[src/rtl/eth_rx_pkg.sv]
// Shared constants, header offsets and types for the Ethernet/IPv4/UDP receive path.
package eth_rx_pkg;

    localparam int unsigned CNT_W = 11;

    localparam logic [7:0]  PREAMBLE_BYTE  = 8'h55;
    localparam logic [7:0]  SFD_BYTE       = 8'hD5;
    localparam logic [15:0] ETHERTYPE_IPV4 = 16'h0800;
    localparam logic [7:0]  IP_VER_IHL     = 8'h45;
    localparam logic [7:0]  IP_PROTO_UDP   = 8'h11;
    localparam logic [15:0] UDP_HDR_LEN    = 16'd8;

    localparam logic [31:0] CRC_INIT    = 32'hFFFF_FFFF;
    localparam logic [31:0] CRC_POLY    = 32'hEDB8_8320;
    localparam logic [31:0] CRC_RESIDUE = 32'hDEBB_20E3;

    // Offsets counted from the first byte after the SFD
    localparam logic [CNT_W-1:0] OFF_MAC_LAST     = 11'd5;
    localparam logic [CNT_W-1:0] OFF_ETYPE_HI     = 11'd12;
    localparam logic [CNT_W-1:0] OFF_ETH_LAST     = 11'd13;
    localparam logic [CNT_W-1:0] OFF_IP_VER       = 11'd14;
    localparam logic [CNT_W-1:0] OFF_IP_PROTO     = 11'd23;
    localparam logic [CNT_W-1:0] OFF_IP_DST_FIRST = 11'd30;
    localparam logic [CNT_W-1:0] OFF_IP_LAST      = 11'd33;
    localparam logic [CNT_W-1:0] OFF_UDP_DPORT_HI = 11'd36;
    localparam logic [CNT_W-1:0] OFF_UDP_DPORT_LO = 11'd37;
    localparam logic [CNT_W-1:0] OFF_UDP_LEN_HI   = 11'd38;
    localparam logic [CNT_W-1:0] OFF_UDP_LEN_LO   = 11'd39;
    localparam logic [CNT_W-1:0] OFF_UDP_LAST     = 11'd41;

    typedef enum logic [2:0] {
        IDLE, PREAMBLE, ETH_HDR, IP_HDR, UDP_HDR, PAYLOAD, TRAIL, DROP
    } rx_state_e;

    typedef struct packed {
        logic [7:0] data;
        logic       sop;
        logic       eop;
    } pay_beat_t;

    // Byte idx (0 = MSB) of a 48-bit big-endian field
    function automatic logic [7:0] be_byte(input logic [47:0] v, input logic [2:0] idx);
        logic [5:0]  sh;
        logic [47:0] s;
        sh = {3'd0, 3'd5 - idx} << 3;
        s  = v >> sh;
        return s[7:0];
    endfunction

endpackage

[src/rtl/eth_crc32.sv]
// Byte-wide reflected CRC-32 (0xEDB88320) with registered state; shared by rx and tx paths.
module eth_crc32
    import eth_rx_pkg::*;
(
    input  logic        clk,
    input  logic        rst,
    input  logic        init,
    input  logic        en,
    input  logic [7:0]  data,
    output logic [31:0] crc
);

    logic [31:0] crc_nxt;

    always_comb begin
        crc_nxt = crc ^ {24'd0, data};
        for (int i = 0; i < 8; i++) begin
            crc_nxt = crc_nxt[0] ? ((crc_nxt >> 1) ^ CRC_POLY) : (crc_nxt >> 1);
        end
    end

    always_ff @(posedge clk) begin
        if (rst) begin
            crc <= '0;
        end else if (init) begin
            crc <= CRC_INIT;
        end else if (en) begin
            crc <= crc_nxt;
        end
    end

endmodule

[src/rtl/udp_rx_parser.sv]
// Ethernet/IPv4/UDP receive parser: strips preamble, filters headers, streams payload, checks FCS.
module udp_rx_parser
    import eth_rx_pkg::*;
#(
    parameter logic [47:0] LOCAL_MAC  = 48'h02_00_00_00_00_01,
    parameter logic [31:0] LOCAL_IP   = 32'hC0A8_010A,
    parameter logic [15:0] LOCAL_PORT = 16'd5000
) (
    input  logic        clk,
    input  logic        rst,
    input  logic [7:0]  rx_data,
    input  logic        rx_valid,
    input  logic        rx_er,
    output logic [7:0]  out_data,
    output logic        out_valid,
    output logic        out_sop,
    output logic        out_eop,
    output logic        pkt_done,
    output logic        pkt_good,
    output logic [15:0] drop_cnt
);

    rx_state_e        state, state_nxt;
    logic [CNT_W-1:0] byte_cnt;
    logic             mac_local_ok, mac_bcast_ok;
    logic             local_byte_ok, bcast_byte_ok;
    logic [2:0]       ip_idx;
    logic [15:0]      udp_len, pay_rem;
    logic             first_pay, er_seen;
    logic [2:0]       trail_cnt;
    logic             hdr_fail;
    logic             crc_init, crc_en, drop_inc;
    logic [31:0]      crc;
    pay_beat_t        beat_d;
    logic             out_valid_d, pkt_done_d, pkt_good_d;

    eth_crc32 u_crc (
        .clk  (clk),
        .rst  (rst),
        .init (crc_init),
        .en   (crc_en),
        .data (rx_data),
        .crc  (crc)
    );

    // Header field check for the byte at the current offset
    always_comb begin
        local_byte_ok = (rx_data == be_byte(LOCAL_MAC, byte_cnt[2:0]));
        bcast_byte_ok = (rx_data == 8'hFF);
        ip_idx        = 3'(byte_cnt - OFF_IP_DST_FIRST + 11'd2);
        hdr_fail      = 1'b0;
        if (byte_cnt <= OFF_MAC_LAST) begin
            hdr_fail = !(mac_local_ok && local_byte_ok) && !(mac_bcast_ok && bcast_byte_ok);
        end else if (byte_cnt >= OFF_IP_DST_FIRST && byte_cnt <= OFF_IP_LAST) begin
            hdr_fail = (rx_data != be_byte({16'd0, LOCAL_IP}, ip_idx));
        end else begin
            case (byte_cnt)
                OFF_ETYPE_HI:     hdr_fail = (rx_data != ETHERTYPE_IPV4[15:8]);
                OFF_ETH_LAST:     hdr_fail = (rx_data != ETHERTYPE_IPV4[7:0]);
                OFF_IP_VER:       hdr_fail = (rx_data != IP_VER_IHL);
                OFF_IP_PROTO:     hdr_fail = (rx_data != IP_PROTO_UDP);
                OFF_UDP_DPORT_HI: hdr_fail = (rx_data != LOCAL_PORT[15:8]);
                OFF_UDP_DPORT_LO: hdr_fail = (rx_data != LOCAL_PORT[7:0]);
                OFF_UDP_LEN_LO:   hdr_fail = ({udp_len[15:8], rx_data} < UDP_HDR_LEN);
                default:          hdr_fail = 1'b0;
            endcase
        end
    end

    always_ff @(posedge clk) begin
        if (rst) begin
            state <= IDLE;
        end else begin
            state <= state_nxt;
        end
    end

    always_comb begin
        state_nxt = state;
        drop_inc  = 1'b0;
        crc_init  = 1'b0;
        crc_en    = 1'b0;
        case (state)
            IDLE: begin
                if (rx_valid) begin
                    if (rx_data == PREAMBLE_BYTE) begin
                        state_nxt = PREAMBLE;
                    end else if (rx_data == SFD_BYTE) begin
                        state_nxt = ETH_HDR;
                        crc_init  = 1'b1;
                    end else begin
                        state_nxt = DROP;
                        drop_inc  = 1'b1;
                    end
                end
            end
            PREAMBLE: begin
                if (!rx_valid) begin
                    state_nxt = IDLE;
                    drop_inc  = 1'b1;
                end else if (rx_er) begin
                    state_nxt = DROP;
                    drop_inc  = 1'b1;
                end else if (rx_data == SFD_BYTE) begin
                    state_nxt = ETH_HDR;
                    crc_init  = 1'b1;
                end else if (rx_data != PREAMBLE_BYTE) begin
                    state_nxt = DROP;
                    drop_inc  = 1'b1;
                end
            end
            ETH_HDR, IP_HDR, UDP_HDR: begin
                if (!rx_valid) begin
                    state_nxt = IDLE;
                    drop_inc  = 1'b1;
                end else begin
                    crc_en = 1'b1;
                    if (rx_er || hdr_fail) begin
                        state_nxt = DROP;
                        drop_inc  = 1'b1;
                    end else if (byte_cnt == OFF_ETH_LAST) begin
                        state_nxt = IP_HDR;
                    end else if (byte_cnt == OFF_IP_LAST) begin
                        state_nxt = UDP_HDR;
                    end else if (byte_cnt == OFF_UDP_LAST) begin
                        state_nxt = (udp_len == UDP_HDR_LEN) ? TRAIL : PAYLOAD;
                    end
                end
            end
            PAYLOAD: begin
                if (!rx_valid) begin
                    state_nxt = IDLE;
                end else begin
                    crc_en = 1'b1;
                    if (pay_rem == 16'd1) state_nxt = TRAIL;
                end
            end
            TRAIL: begin
                if (!rx_valid) state_nxt = IDLE;
                else           crc_en    = 1'b1;
            end
            DROP: begin
                if (!rx_valid) state_nxt = IDLE;
            end
            default: state_nxt = IDLE;
        endcase
    end

    always_comb begin
        beat_d      = '0;
        out_valid_d = 1'b0;
        pkt_done_d  = 1'b0;
        pkt_good_d  = 1'b0;
        if (state == PAYLOAD && rx_valid) begin
            out_valid_d = 1'b1;
            beat_d.data = rx_data;
            beat_d.sop  = first_pay;
            beat_d.eop  = (pay_rem == 16'd1);
        end
        if ((state == PAYLOAD || state == TRAIL) && !rx_valid) begin
            pkt_done_d = 1'b1;
            pkt_good_d = (state == TRAIL) && (trail_cnt >= 3'd4) &&
                         (crc == CRC_RESIDUE) && !er_seen;
        end
    end

    // Per-frame bookkeeping: offset counter, MAC match flags, UDP length, payload/trail counts
    always_ff @(posedge clk) begin
        if (rst) begin
            byte_cnt     <= '0;
            mac_local_ok <= 1'b0;
            mac_bcast_ok <= 1'b0;
            udp_len      <= '0;
            pay_rem      <= '0;
            first_pay    <= 1'b0;
            er_seen      <= 1'b0;
            trail_cnt    <= '0;
        end else if (crc_init) begin
            byte_cnt     <= '0;
            mac_local_ok <= 1'b1;
            mac_bcast_ok <= 1'b1;
            first_pay    <= 1'b1;
            er_seen      <= 1'b0;
            trail_cnt    <= '0;
        end else if (rx_valid && (state inside {ETH_HDR, IP_HDR, UDP_HDR, PAYLOAD, TRAIL})) begin
            if (byte_cnt != '1) byte_cnt <= byte_cnt + 11'd1;
            if (byte_cnt <= OFF_MAC_LAST) begin
                mac_local_ok <= mac_local_ok && local_byte_ok;
                mac_bcast_ok <= mac_bcast_ok && bcast_byte_ok;
            end
            if (byte_cnt == OFF_UDP_LEN_HI) udp_len[15:8] <= rx_data;
            if (byte_cnt == OFF_UDP_LEN_LO) udp_len[7:0]  <= rx_data;
            if (byte_cnt == OFF_UDP_LAST)   pay_rem       <= udp_len - UDP_HDR_LEN;
            if (state == PAYLOAD) begin
                pay_rem   <= pay_rem - 16'd1;
                first_pay <= 1'b0;
            end
            if (state == TRAIL && trail_cnt != 3'd4) trail_cnt <= trail_cnt + 3'd1;
            if (rx_er) er_seen <= 1'b1;
        end
    end

    always_ff @(posedge clk) begin
        if (rst) begin
            out_data  <= '0;
            out_valid <= 1'b0;
            out_sop   <= 1'b0;
            out_eop   <= 1'b0;
            pkt_done  <= 1'b0;
            pkt_good  <= 1'b0;
            drop_cnt  <= '0;
        end else begin
            out_data  <= beat_d.data;
            out_valid <= out_valid_d;
            out_sop   <= beat_d.sop;
            out_eop   <= beat_d.eop;
            pkt_done  <= pkt_done_d;
            pkt_good  <= pkt_good_d;
            if (drop_inc) drop_cnt <= drop_cnt + 16'd1;
        end
    end

endmodule
[config.mk]
export PLATFORM = asap7
export DESIGN_NAME = udp_rx_parser
export DESIGN_NICKNAME = d
export VERILOG_FILES = /design/src/rtl/eth_rx_pkg.sv /design/src/rtl/eth_crc32.sv /design/src/rtl/udp_rx_parser.sv
export SDC_FILE = /design/constraint.sdc
export NUM_CORES = 1
export LEC_CHECK = 0
export BUFFER_PORTS_ARGS = -buffer_cell BUFx3_ASAP7_75t_R
export CAP_MARGIN = 20
export CORE_ASPECT_RATIO = 0.75
export CORE_MARGIN = 1.5
export CORE_UTILIZATION = 50
export CORNER = BC
export DETAILED_ROUTE_END_ITERATION = 6
export PLACE_DENSITY = 0.74
export SYNTH_ARGS = -nofsm -noshare
export SYNTH_HDL_FRONTEND = slang
export SYNTH_HIERARCHICAL = 1
export SYNTH_MINIMUM_KEEP_SIZE = 0
export SYNTH_SLANG_ARGS = --single-unit
export TNS_END_PERCENT = 10
[constraint.sdc]
# times in ps, capacitances in fF
create_clock -name clk -period 260 [get_ports clk]
set_input_delay 39 -clock clk [delete_from_list [all_inputs] [get_ports clk]]
set_output_delay 39 -clock clk [all_outputs]
set_load 1 [all_outputs]
==> results of run 1 <==
==> per-layer routing <==
layer	global-route usage	up-vias	share of wire	wire length, µm
M7	0	-	0	0
M1	-	3029	-	-
M3	0.164	410	0.47	1000
M4	0.0196	59	0.085	183
M6	0	0	0	0
M5	0.0206	0	0.024	51
M2	0.221	4224	0.42	908
==> worst max path at each step <==
stage                     slack, ps                         to                startpoint
after floorplan                 -16   drop_cnt[1]$_SDFFE_PP0P_  byte_cnt[8]$_SDFFE_PP0P_
after global placement          -21   drop_cnt[1]$_SDFFE_PP0P_  byte_cnt[0]$_SDFFE_PP0P_
after detailed placement        -25   drop_cnt[1]$_SDFFE_PP0P_  byte_cnt[0]$_SDFFE_PP0P_
after CTS                       -13  drop_cnt[14]$_SDFFE_PP0P_  byte_cnt[0]$_SDFFE_PP0P_
after global routing            -23  drop_cnt[14]$_SDFFE_PP0P_  byte_cnt[0]$_SDFFE_PP0P_
final                           -16  drop_cnt[14]$_SDFFE_PP0P_  byte_cnt[0]$_SDFFE_PP0P_
==> critical path, cell delays in order, from the launching register on <==
cell      delay, ps
DFFHQNx1         45
OR2x2            22
OR5x1            33
AO21x2           23
XOR2x2           20
OA21x2           12
AO21x2           17
AO21x2           21
AND2x6           22
OR5x1            36
AOI21x1          10
==> repair_timing <==
item                                    CTS  global route
hold buffers                              1             0
hold endpoints to repair                  1             0
endpoints found under the setup margin   19            24
setup buffers                             1             0
gates resized for setup                   5             4
cloned                                    1             0
pin swaps                                 8             2
==> cell usage after synthesis <==
cell,number
BUFx2,41
XOR2x2,12
OAI22x1,1
AOI211x1,8
OR4x1,15
INVx1,140
BUFx4f,1
AOI221x1,3
BUFx3,2
AND5x1,13
NOR2x1,26
NAND2x1,46
AO221x1,29
XNOR2x2,57
AOI21x1,12
AND4x2,2
OA22x2,1
OA21x2,32
AO21x2,2
AO32x1,7
XOR2x1,2
BUFx12f,1
OR2x2,16
OAI21x1,22
AO221x2,1
OR3x1,21
OR5x1,8
AND2x4,2
AND5x2,3
AND2x2,33
AND3x1,35
AO21x1,37
NAND3x1,3
OA211x2,32
AND4x1,22
XNOR2x1,18
DFFHQNx1,114
==> logic make-up (layout without fill, tap and decap cells) <==
group                     after synthesis  after routing
and+or+nand+nor                       245            246
xor gates and xnor gates               89             89
DFF                                   114            114
AOI/OAI and AO/OA                     187            187
buffers and inverters                 185            322
==> registers in the layout (all words and copies together), names as in the netlist <==
| register | cells |
|---|---|
| er_seen | 1 |
| pkt_done | 1 |
| byte_cnt | 11 |
| out_data | 8 |
| trail_cnt | 3 |
| pkt_good | 1 |
| out_sop | 1 |
| out_valid | 1 |
| first_pay | 1 |
| mac_bcast_ok | 1 |
| mac_local_ok | 1 |
| out_eop | 1 |
| drop_cnt | 16 |
| udp_len | 16 |
| state | 3 |
| u_crc/crc | 32 |
| pay_rem | 16 |
==> per-stage QoR <==
stage / setup slack (ps) / TNS (ps) / utilization
3_3_place_gp: -21.2 / -280 / 0.575
2_1_floorplan: -15.8 / -410 / -
4_1_cts: -13.5 / -135 / 0.611
6_report: -16.3 / -159 / 0.612
3_5_place_dp: -24.6 / -333 / 0.575
5_1_grt: -22.7 / -288 / 0.612
==> power by group <==
| group | internal [mW] | switching, mW |
|---|---|---|
| clock network | 0.697 | 0.314 |
| logic | 1.18 | 0.890 |
| registers | 0.861 | 0.0882 |
| total | 2.74 | 1.29 |
==> cell type report <==
type	count	area (µm²)	share of cell area
Inverter	140	6.14	0.0499
Timing Repair Buffer	150	13.8	0.112
Clock buffer	26	6.21	0.0505
Sequential cell	114	33.2	0.270
Tap cell	90	2.62	0.0213
Clock inverter	6	0.496	0.00403
Multi-Input combinational cell	522	60.4	0.492
==> metrics.csv, run 1 <==
metric,value,unit
clock-sinks,114,
finalSetupViolations,15,
wirelength,2150,µm
initial_core_util,0.513,
placed_area,115,µm²
n_antenna_cell,0,
skew,4.17,ps
reg2reg_to,drop_cnt[14]$_SDFFE_PP0P_,
dieArea,302,µm²
r2r_setup_slack,-16,ps
reg2reg_depth,10,
ir_drop,0.0129,V
dr.pass1.iters,4,
dr_total_vias,7722,
synth_top_cells_by_area,"DFFHQNx1 32%, XNOR2x2 8.9%, INVx1 5.9%",
io_buffer_count,40,
clock-root-buffer,BUFx4,
fin_ws,-16.3,ps
synth-xor-area-share,0.141,
die_x,19.6,µm
hold_path.class,primary input to register,
grt_pass1_wl,3450,µm
core-area,201,µm²
slew_viol_final,0,
syn_area,103,µm²
maxCapViolCount,0,
p_per_area,32800,mW/mm²
syn2layout_area_growth,19.4,%
syn_nets,832,
worstMarginPinSlew,95.1,ps
final.min_clock_period,276,ps
status,finished with violations,
holdCritStartpoint,rst,
r2r-start,byte_cnt[0]$_SDFFE_PP0P_,
cts_buffer_depth,2,
yosys_warnings,33,
stdcell_area,123,µm²
grt-ovfl-total,0,
yosysUniqueCellTypes,37,
synthAdderAreaFrac,0,
first_iter_violations,324,
syn_avg_cell_area,0.126,µm²
clkSlewWorstSetupHoldPaths,11,ps
synth-seq-cells,114,
hpwl,1600,µm
p_total,4.03,mW
gp_congestion,0.572,
routed_via_density,7.37,
crit_path_end_kind,register,
track_usage,0.0872,
finalHoldViolations,0,
fill_cells,1029,
failed_checks,negative setup slack,
synth_comb_area_leader,simple AND/OR/NAND/NOR gates,
drt.antenna.violating_nets,0,
max_slew_margin,0.703,
numCtsBuffers,17,
crit_type,register to register,
synth-simple-area-share,0.229,
instances_no_fill,1048,
crit_path_start_kind,register,
rsz0062_at_grt,true,
rows,45,
synth_top_area_cell,DFFHQNx1,
drive_above_1_share,0.397,
syn-instance-count,820,
clk_latency,62,ps
mostFrequentLayoutCells,"139 x INVx1, 139 x BUFx3, 114 x DFFHQNx1, 57 x XNOR2x2, 45 x NAND2x1",
cp_max_fo,9,
synth_compound_area_frac,0.213,
num_io_pins,41,
critPathArrivalTime,327,ps
die_h,15.4,µm
grt_max_degree,29,
avgRoutedWirePerCell,2.05,µm
ys_seq_area_frac,0.323,
p_leak,90.5,nW
drc,0,
min_period_over_period,1.06,
hold_ws,3.82,ps
dpl.cell_count,1013,
synth.top_cell.area_share,0.323,
final_net_count,957,
grt_pass1_vias,6947,
max_freq,3620,MHz
worstHoldPathCells,2,
whs_endpoint,mac_local_ok$_SDFFE_PP0P_,
required,311,ps
h-tree-depth,4,
cts_tree,built,
No activity file was read; power rests on OpenSTA's default activity.
==> run 2: changes to the inputs <==
CORE_MARGIN = not set   (was 1.5)
CORE_UTILIZATION = 56   (was 50)
PLACE_DENSITY = 0.81   (was 0.74)
SETUP_SLACK_MARGIN = 5.0   (was not set)
==> run 2 against run 1 <==
Sequential power hardly changed. The flow still finishes with violations (negative setup slack). Wire length grew 0.33%. Critical path depth did not move. Flip-flop and latch count stayed put. Power is 3.0% lower. Via count grew 2.7%. Worst hold slack better by 5.6 ps. Cell area down 0.65%. Highest routed layer unchanged. First-iteration DRC count fell by 33%. Critical path type unchanged. Maximum frequency decreased by 0.46%. Cell count barely moved. Global-route usage increased by 2.3 points.
==> metrics.csv, run 2 (synthesis results as in run 1) <==
metric,value,unit
final_net_count,961,
worstSetupPathDepth,10,
syn2layout_area_growth,18.6,%
layout_commonest_cell,INVx1,
instances_no_fill,1047,
crit_type,register to register,
clock-root-buffer,BUFx4,
cts_tree,built,
clock-sinks,114,
largest_register,u_crc/crc,
drt.antenna.violating_nets,0,
grt_pass1_wl,3420,µm
failed_checks,negative setup slack,
rsz0062_at_grt,true,
stdcell_area,122,µm²
critPathArrivalTime,328,ps
max_freq,3600,MHz
track_usage,0.110,
mostFrequentLayoutCells,"140 x INVx1, 139 x BUFx3, 113 x DFFHQNx1, 57 x XNOR2x2, 45 x NAND2x1",
hpwl,1590,µm
holdCritStartpoint,rx_data[0],
dr_total_vias,7927,
hold_path.class,primary input to register,
skew,3.79,ps
largest_reg_flops,32,
io_buffer_count,40,
worstMarginPinSlew,104,ps
hold_ws,9.44,ps
core-area,181,µm²
dieArea,243,µm²
grtUsagem2,0.278,
finalSetupViolations,19,
grt-ovfl-total,0,
p_leak,89.8,nW
max_slew_margin,0.676,
grt_use_m4,0.0325,
n_antenna_cell,0,
wirelength,2160,µm
drc,0,
crit_path_top_delay_cell,DFFHQNx2,
status,finished with violations,
numCtsBuffers,17,
finalHoldViolations,0,
cpPeakStageDelay,50,ps
min_period_over_period,1.07,
multi_input_area,60.3,µm²
cp_cell_sequence,NAND2x1 -> OR5x1 -> AO21x2 -> XOR2x2 -> OA21x2 -> AO21x2 -> AO21x2 -> AND2x4 -> OR5x1 -> AOI21x1,
required,310,ps
grt_max_degree,42,
ir_drop,0.0121,V
maxCapViolCount,0,
avgRoutedWirePerCell,2.06,µm
worstHoldPathCells,3,
dr.pass1.iters,4,
crit_path_start_kind,register,
fin_ws,-17.6,ps
grt.busiest_layer,M2,
clk_latency,62,ps
crit_path_end_kind,register,
cp_num_buf_inv,0,
routed_via_density,7.57,
drive_above_1_share,0.398,
clkSlewWorstSetupHoldPaths,11,ps
h-tree-depth,4,
crit_path_frequent_cell,AO21x2,
first_iter_violations,216,
grt_use_m3,0.204,
rows,43,
slew_viol_final,0,
initial_core_util,0.568,
num_io_pins,41,
placed_area,116,µm²
crit_start,byte_cnt[0]$_SDFFE_PP0P_,
r2r-start,byte_cnt[0]$_SDFFE_PP0P_,
reg2reg_depth,10,
crit_family,simple AND/OR/NAND/NOR gates,
cp_max_fo,7,
die_x,17.7,µm
p_per_area,32000,mW/mm²
final.min_clock_period,278,ps
fill_cells,859,
cts_buffer_depth,2,
die_h,13.7,µm
grt_pass1_vias,6957,
seqCellArea,33.3,µm²
dpl.cell_count,1011,
gp_congestion,0.610,
==> run 2: routing by layer <==
| metal | share of wire | routed length [µm] | vias to the layer above |
|---|---|---|---|
| M7 | 0 | 0 | - |
| M6 | 0 | 0 | 0 |
| M5 | 0.022 | 48 | 0 |
| M4 | 0.12 | 258 | 75 |
| M3 | 0.47 | 1010 | 558 |
| M2 | 0.39 | 840 | 4264 |
| M1 | - | - | 3030 |
==> run 2: final timing paths <==
check / endpoint / slack (ps)
worst max-delay path: drop_cnt[14]$_SDFFE_PP0P_ / -18
worst min-delay path: out_data[0]$_SDFF_PP0_ / 9
worst min register to register: er_seen$_SDFFE_PP0P_ / 39
worst max register to register: drop_cnt[14]$_SDFFE_PP0P_ / -18
==> run 2: report_power, final <==
part,internal (mW),leakage [nW],switching (mW)
Clock,0.589,5.40,0.296
Sequential,0.862,18.7,0.0897
Combinational,1.18,65.7,0.899
Total,2.63,89.8,1.28
==> run 2: area by class of cell <==
| class | count | area share |
|---|---|---|
| Clock buffer | 26 | 0.0443 |
| Multi-Input combinational cell | 522 | 0.494 |
| Clock inverter | 5 | 0.00298 |
| Timing Repair Buffer | 154 | 0.116 |
| Inverter | 140 | 0.0501 |
| Tap cell | 86 | 0.0205 |
| Sequential cell | 114 | 0.272 |
==> run 2: worst min-delay path: stages <==
cell	delay [ps]
BUFx3	13
BUFx3	15
AND2x2	14
==> run 2: through the flow <==
step	setup TNS, ps	worst slack [ps]	utilization	power, mW
after floorplan	-410	-15.8	-	2.71
after global placement	-335	-24.0	0.639	2.98
after detailed placement	-363	-26.0	0.639	3.00
after CTS	-199	-13.8	0.673	3.89
after global routing	-342	-22.2	0.674	4.01
final	-231	-17.6	0.674	3.91
==> run 2: what timing repair did <==
| action | in CTS | in global routing |
|---|---|---|
| pin swaps | 6 | 7 |
| setup buffers | 0 | 2 |
| gates resized for setup | 4 | 1 |
| hold buffers | 2 | 0 |
| gates cloned | 1 | 0 |
| hold endpoints to repair | 2 | 0 |
| endpoints found under the setup margin | 24 | 26 |
==> run 3: changes to the inputs <==
RECOVER_POWER = 50   (was not set)
==> run 3 against run 2 <==
Wire length about the same. Largest cell class unchanged. Flip-flop and latch count did not move. Core utilization shrank 0.27 points. Worst setup slack got worse by 0.27 ps. Combinational power hardly changed. Critical path depth unchanged. Clock power is essentially flat. Non-clock buffer count is the same. Global-route usage did not move. The flow still finishes with violations (negative setup slack). Sequential share of layout area up 0.11 points.
==> metrics.csv, run 3 (synthesis results as in run 1) <==
metric,value,unit
gp_congestion,0.610,
first_iter_violations,248,
hold_path.class,primary input to register,
track_usage,0.110,
ir_drop,0.0121,V
stdcell_area,122,µm²
cpPeakStageDelay,50,ps
largest_reg_flops,32,
crit_path_top_delay_cell,DFFHQNx2,
worstMarginPinSlew,93.9,ps
initial_core_util,0.568,
dieArea,243,µm²
p_leak,88.6,nW
mostFrequentLayoutCells,"140 x INVx1, 113 x DFFHQNx1, 105 x BUFx3, 57 x XNOR2x2, 45 x NAND2x1",
rsz0062_at_grt,true,
routed_via_density,7.54,
finalHoldViolations,0,
die_x,17.7,µm
n_antenna_cell,0,
grt_pass1_wl,3420,µm
cp_num_buf_inv,0,
grt_max_degree,42,
num_io_pins,41,
grt-ovfl-total,0,
cts_buffer_depth,2,
placed_area,116,µm²
p_per_area,32100,mW/mm²
dr.pass1.iters,4,
dr_total_vias,7894,
slew_viol_final,0,
dpl.cell_count,1011,
max_freq,3600,MHz
hpwl,1590,µm
rows,43,
dp_slack,-26.0,ps
clock-sinks,114,
numCtsBuffers,17,
cp_max_fo,7,
die_h,13.7,µm
hold_ws,9.56,ps
core-area,181,µm²
crit_path_frequent_cell,AO21x2,
crit_family,simple AND/OR/NAND/NOR gates,
syn2layout_area_growth,18.1,%
cp_cell_sequence,NAND2x1 -> OR5x1 -> AO21x2 -> XOR2x2 -> OA21x2 -> AO21x2 -> AO21x2 -> AND2x4 -> OR5x1 -> AOI21x1,
max_slew_margin,0.707,
holdCritStartpoint,rx_data[0],
crit_path_end_kind,register,
crit_start,byte_cnt[0]$_SDFFE_PP0P_,
skew,3.71,ps
io_buffer_count,40,
finalSetupViolations,19,
crit_type,register to register,
avgRoutedWirePerCell,2.06,µm
wirelength,2150,µm
grt_pass1_vias,6957,
final_net_count,961,
clkSlewWorstSetupHoldPaths,11,ps
crit_path_start_kind,register,
clock-root-buffer,BUFx4,
drt.antenna.violating_nets,0,
drive_above_1_share,0.398,
critPathArrivalTime,328,ps
drc,0,
required,310,ps
fin_ws,-17.9,ps
r2r-start,byte_cnt[0]$_SDFFE_PP0P_,
clk_latency,62,ps
multi_input_area,60.3,µm²
instances_no_fill,1047,
failed_checks,negative setup slack,
final.min_clock_period,278,ps
cts_tree,built,
largest_register,u_crc/crc,
h-tree-depth,4,
status,finished with violations,
maxCapViolCount,0,
layout_commonest_cell,INVx1,
seqCellArea,33.3,µm²
fill_cells,881,
min_period_over_period,1.07,
[run 3: cell types whose count changed in the layout (fill, tap and decap cells not counted)]
cell | previous run | this run
BUFx2 | 4 | 38
BUFx3 | 139 | 105
[run 3: tightest hold or removal path, delay by kind of cell]
family | cells | cell delay, ps
buf+inv | 2 | 28
simple gates | 1 | 14
[run 3: routing by layer]
layer | wire, µm | vias to the layer above | GRT usage
M5 | 49 | 0 | 0.0254
M7 | 0 | - | 0
M6 | 0 | 0 | 0
M1 | - | 3029 | -
M3 | 1000 | 542 | 0.204
M2 | 843 | 4258 | 0.278
M4 | 256 | 65 | 0.0325
[run 3: area by class of cell]
| class | count | share of cell area |
|---|---|---|
| Tap cell | 86 | 0.0206 |
| Multi-Input combinational cell | 522 | 0.496 |
| Timing Repair Buffer | 154 | 0.112 |
| Sequential cell | 114 | 0.273 |
| Inverter | 140 | 0.0503 |
| Clock inverter | 5 | 0.00300 |
| Clock buffer | 26 | 0.0445 |
[run 3: worst paths after layout]
kind	cells after the start	endpoint	slack [ps]
setup / recovery	10	drop_cnt[14]$_SDFFE_PP0P_	-18
hold / removal	3	out_data[0]$_SDFF_PP0_	10
setup reg to reg	10	drop_cnt[14]$_SDFFE_PP0P_	-18
hold reg to reg	1	er_seen$_SDFFE_PP0P_	39
[run 3: stage by stage]
stage,power [mW],utilization,TNS (ps)
5_1_grt,4.00,0.671,-342
2_1_floorplan,2.71,-,-410
3_3_place_gp,2.98,0.639,-335
3_5_place_dp,3.00,0.639,-363
4_1_cts,3.89,0.673,-199
6_report,3.90,0.671,-233
[run 3: power by group]
group,leakage (nW),total (mW),internal (mW),switching [mW]
Clock,5.40,0.883,0.589,0.295
Sequential,18.7,0.951,0.862,0.0891
Combinational,64.5,2.07,1.17,0.898
[run 3: timing repair]
action,CTS,global route
gates resized for setup,4,1
setup buffers,0,2
pin swaps,6,7
gates cloned,1,0
hold buffers,2,0
hold endpoints to repair,2,0
endpoints found under the setup margin,24,26
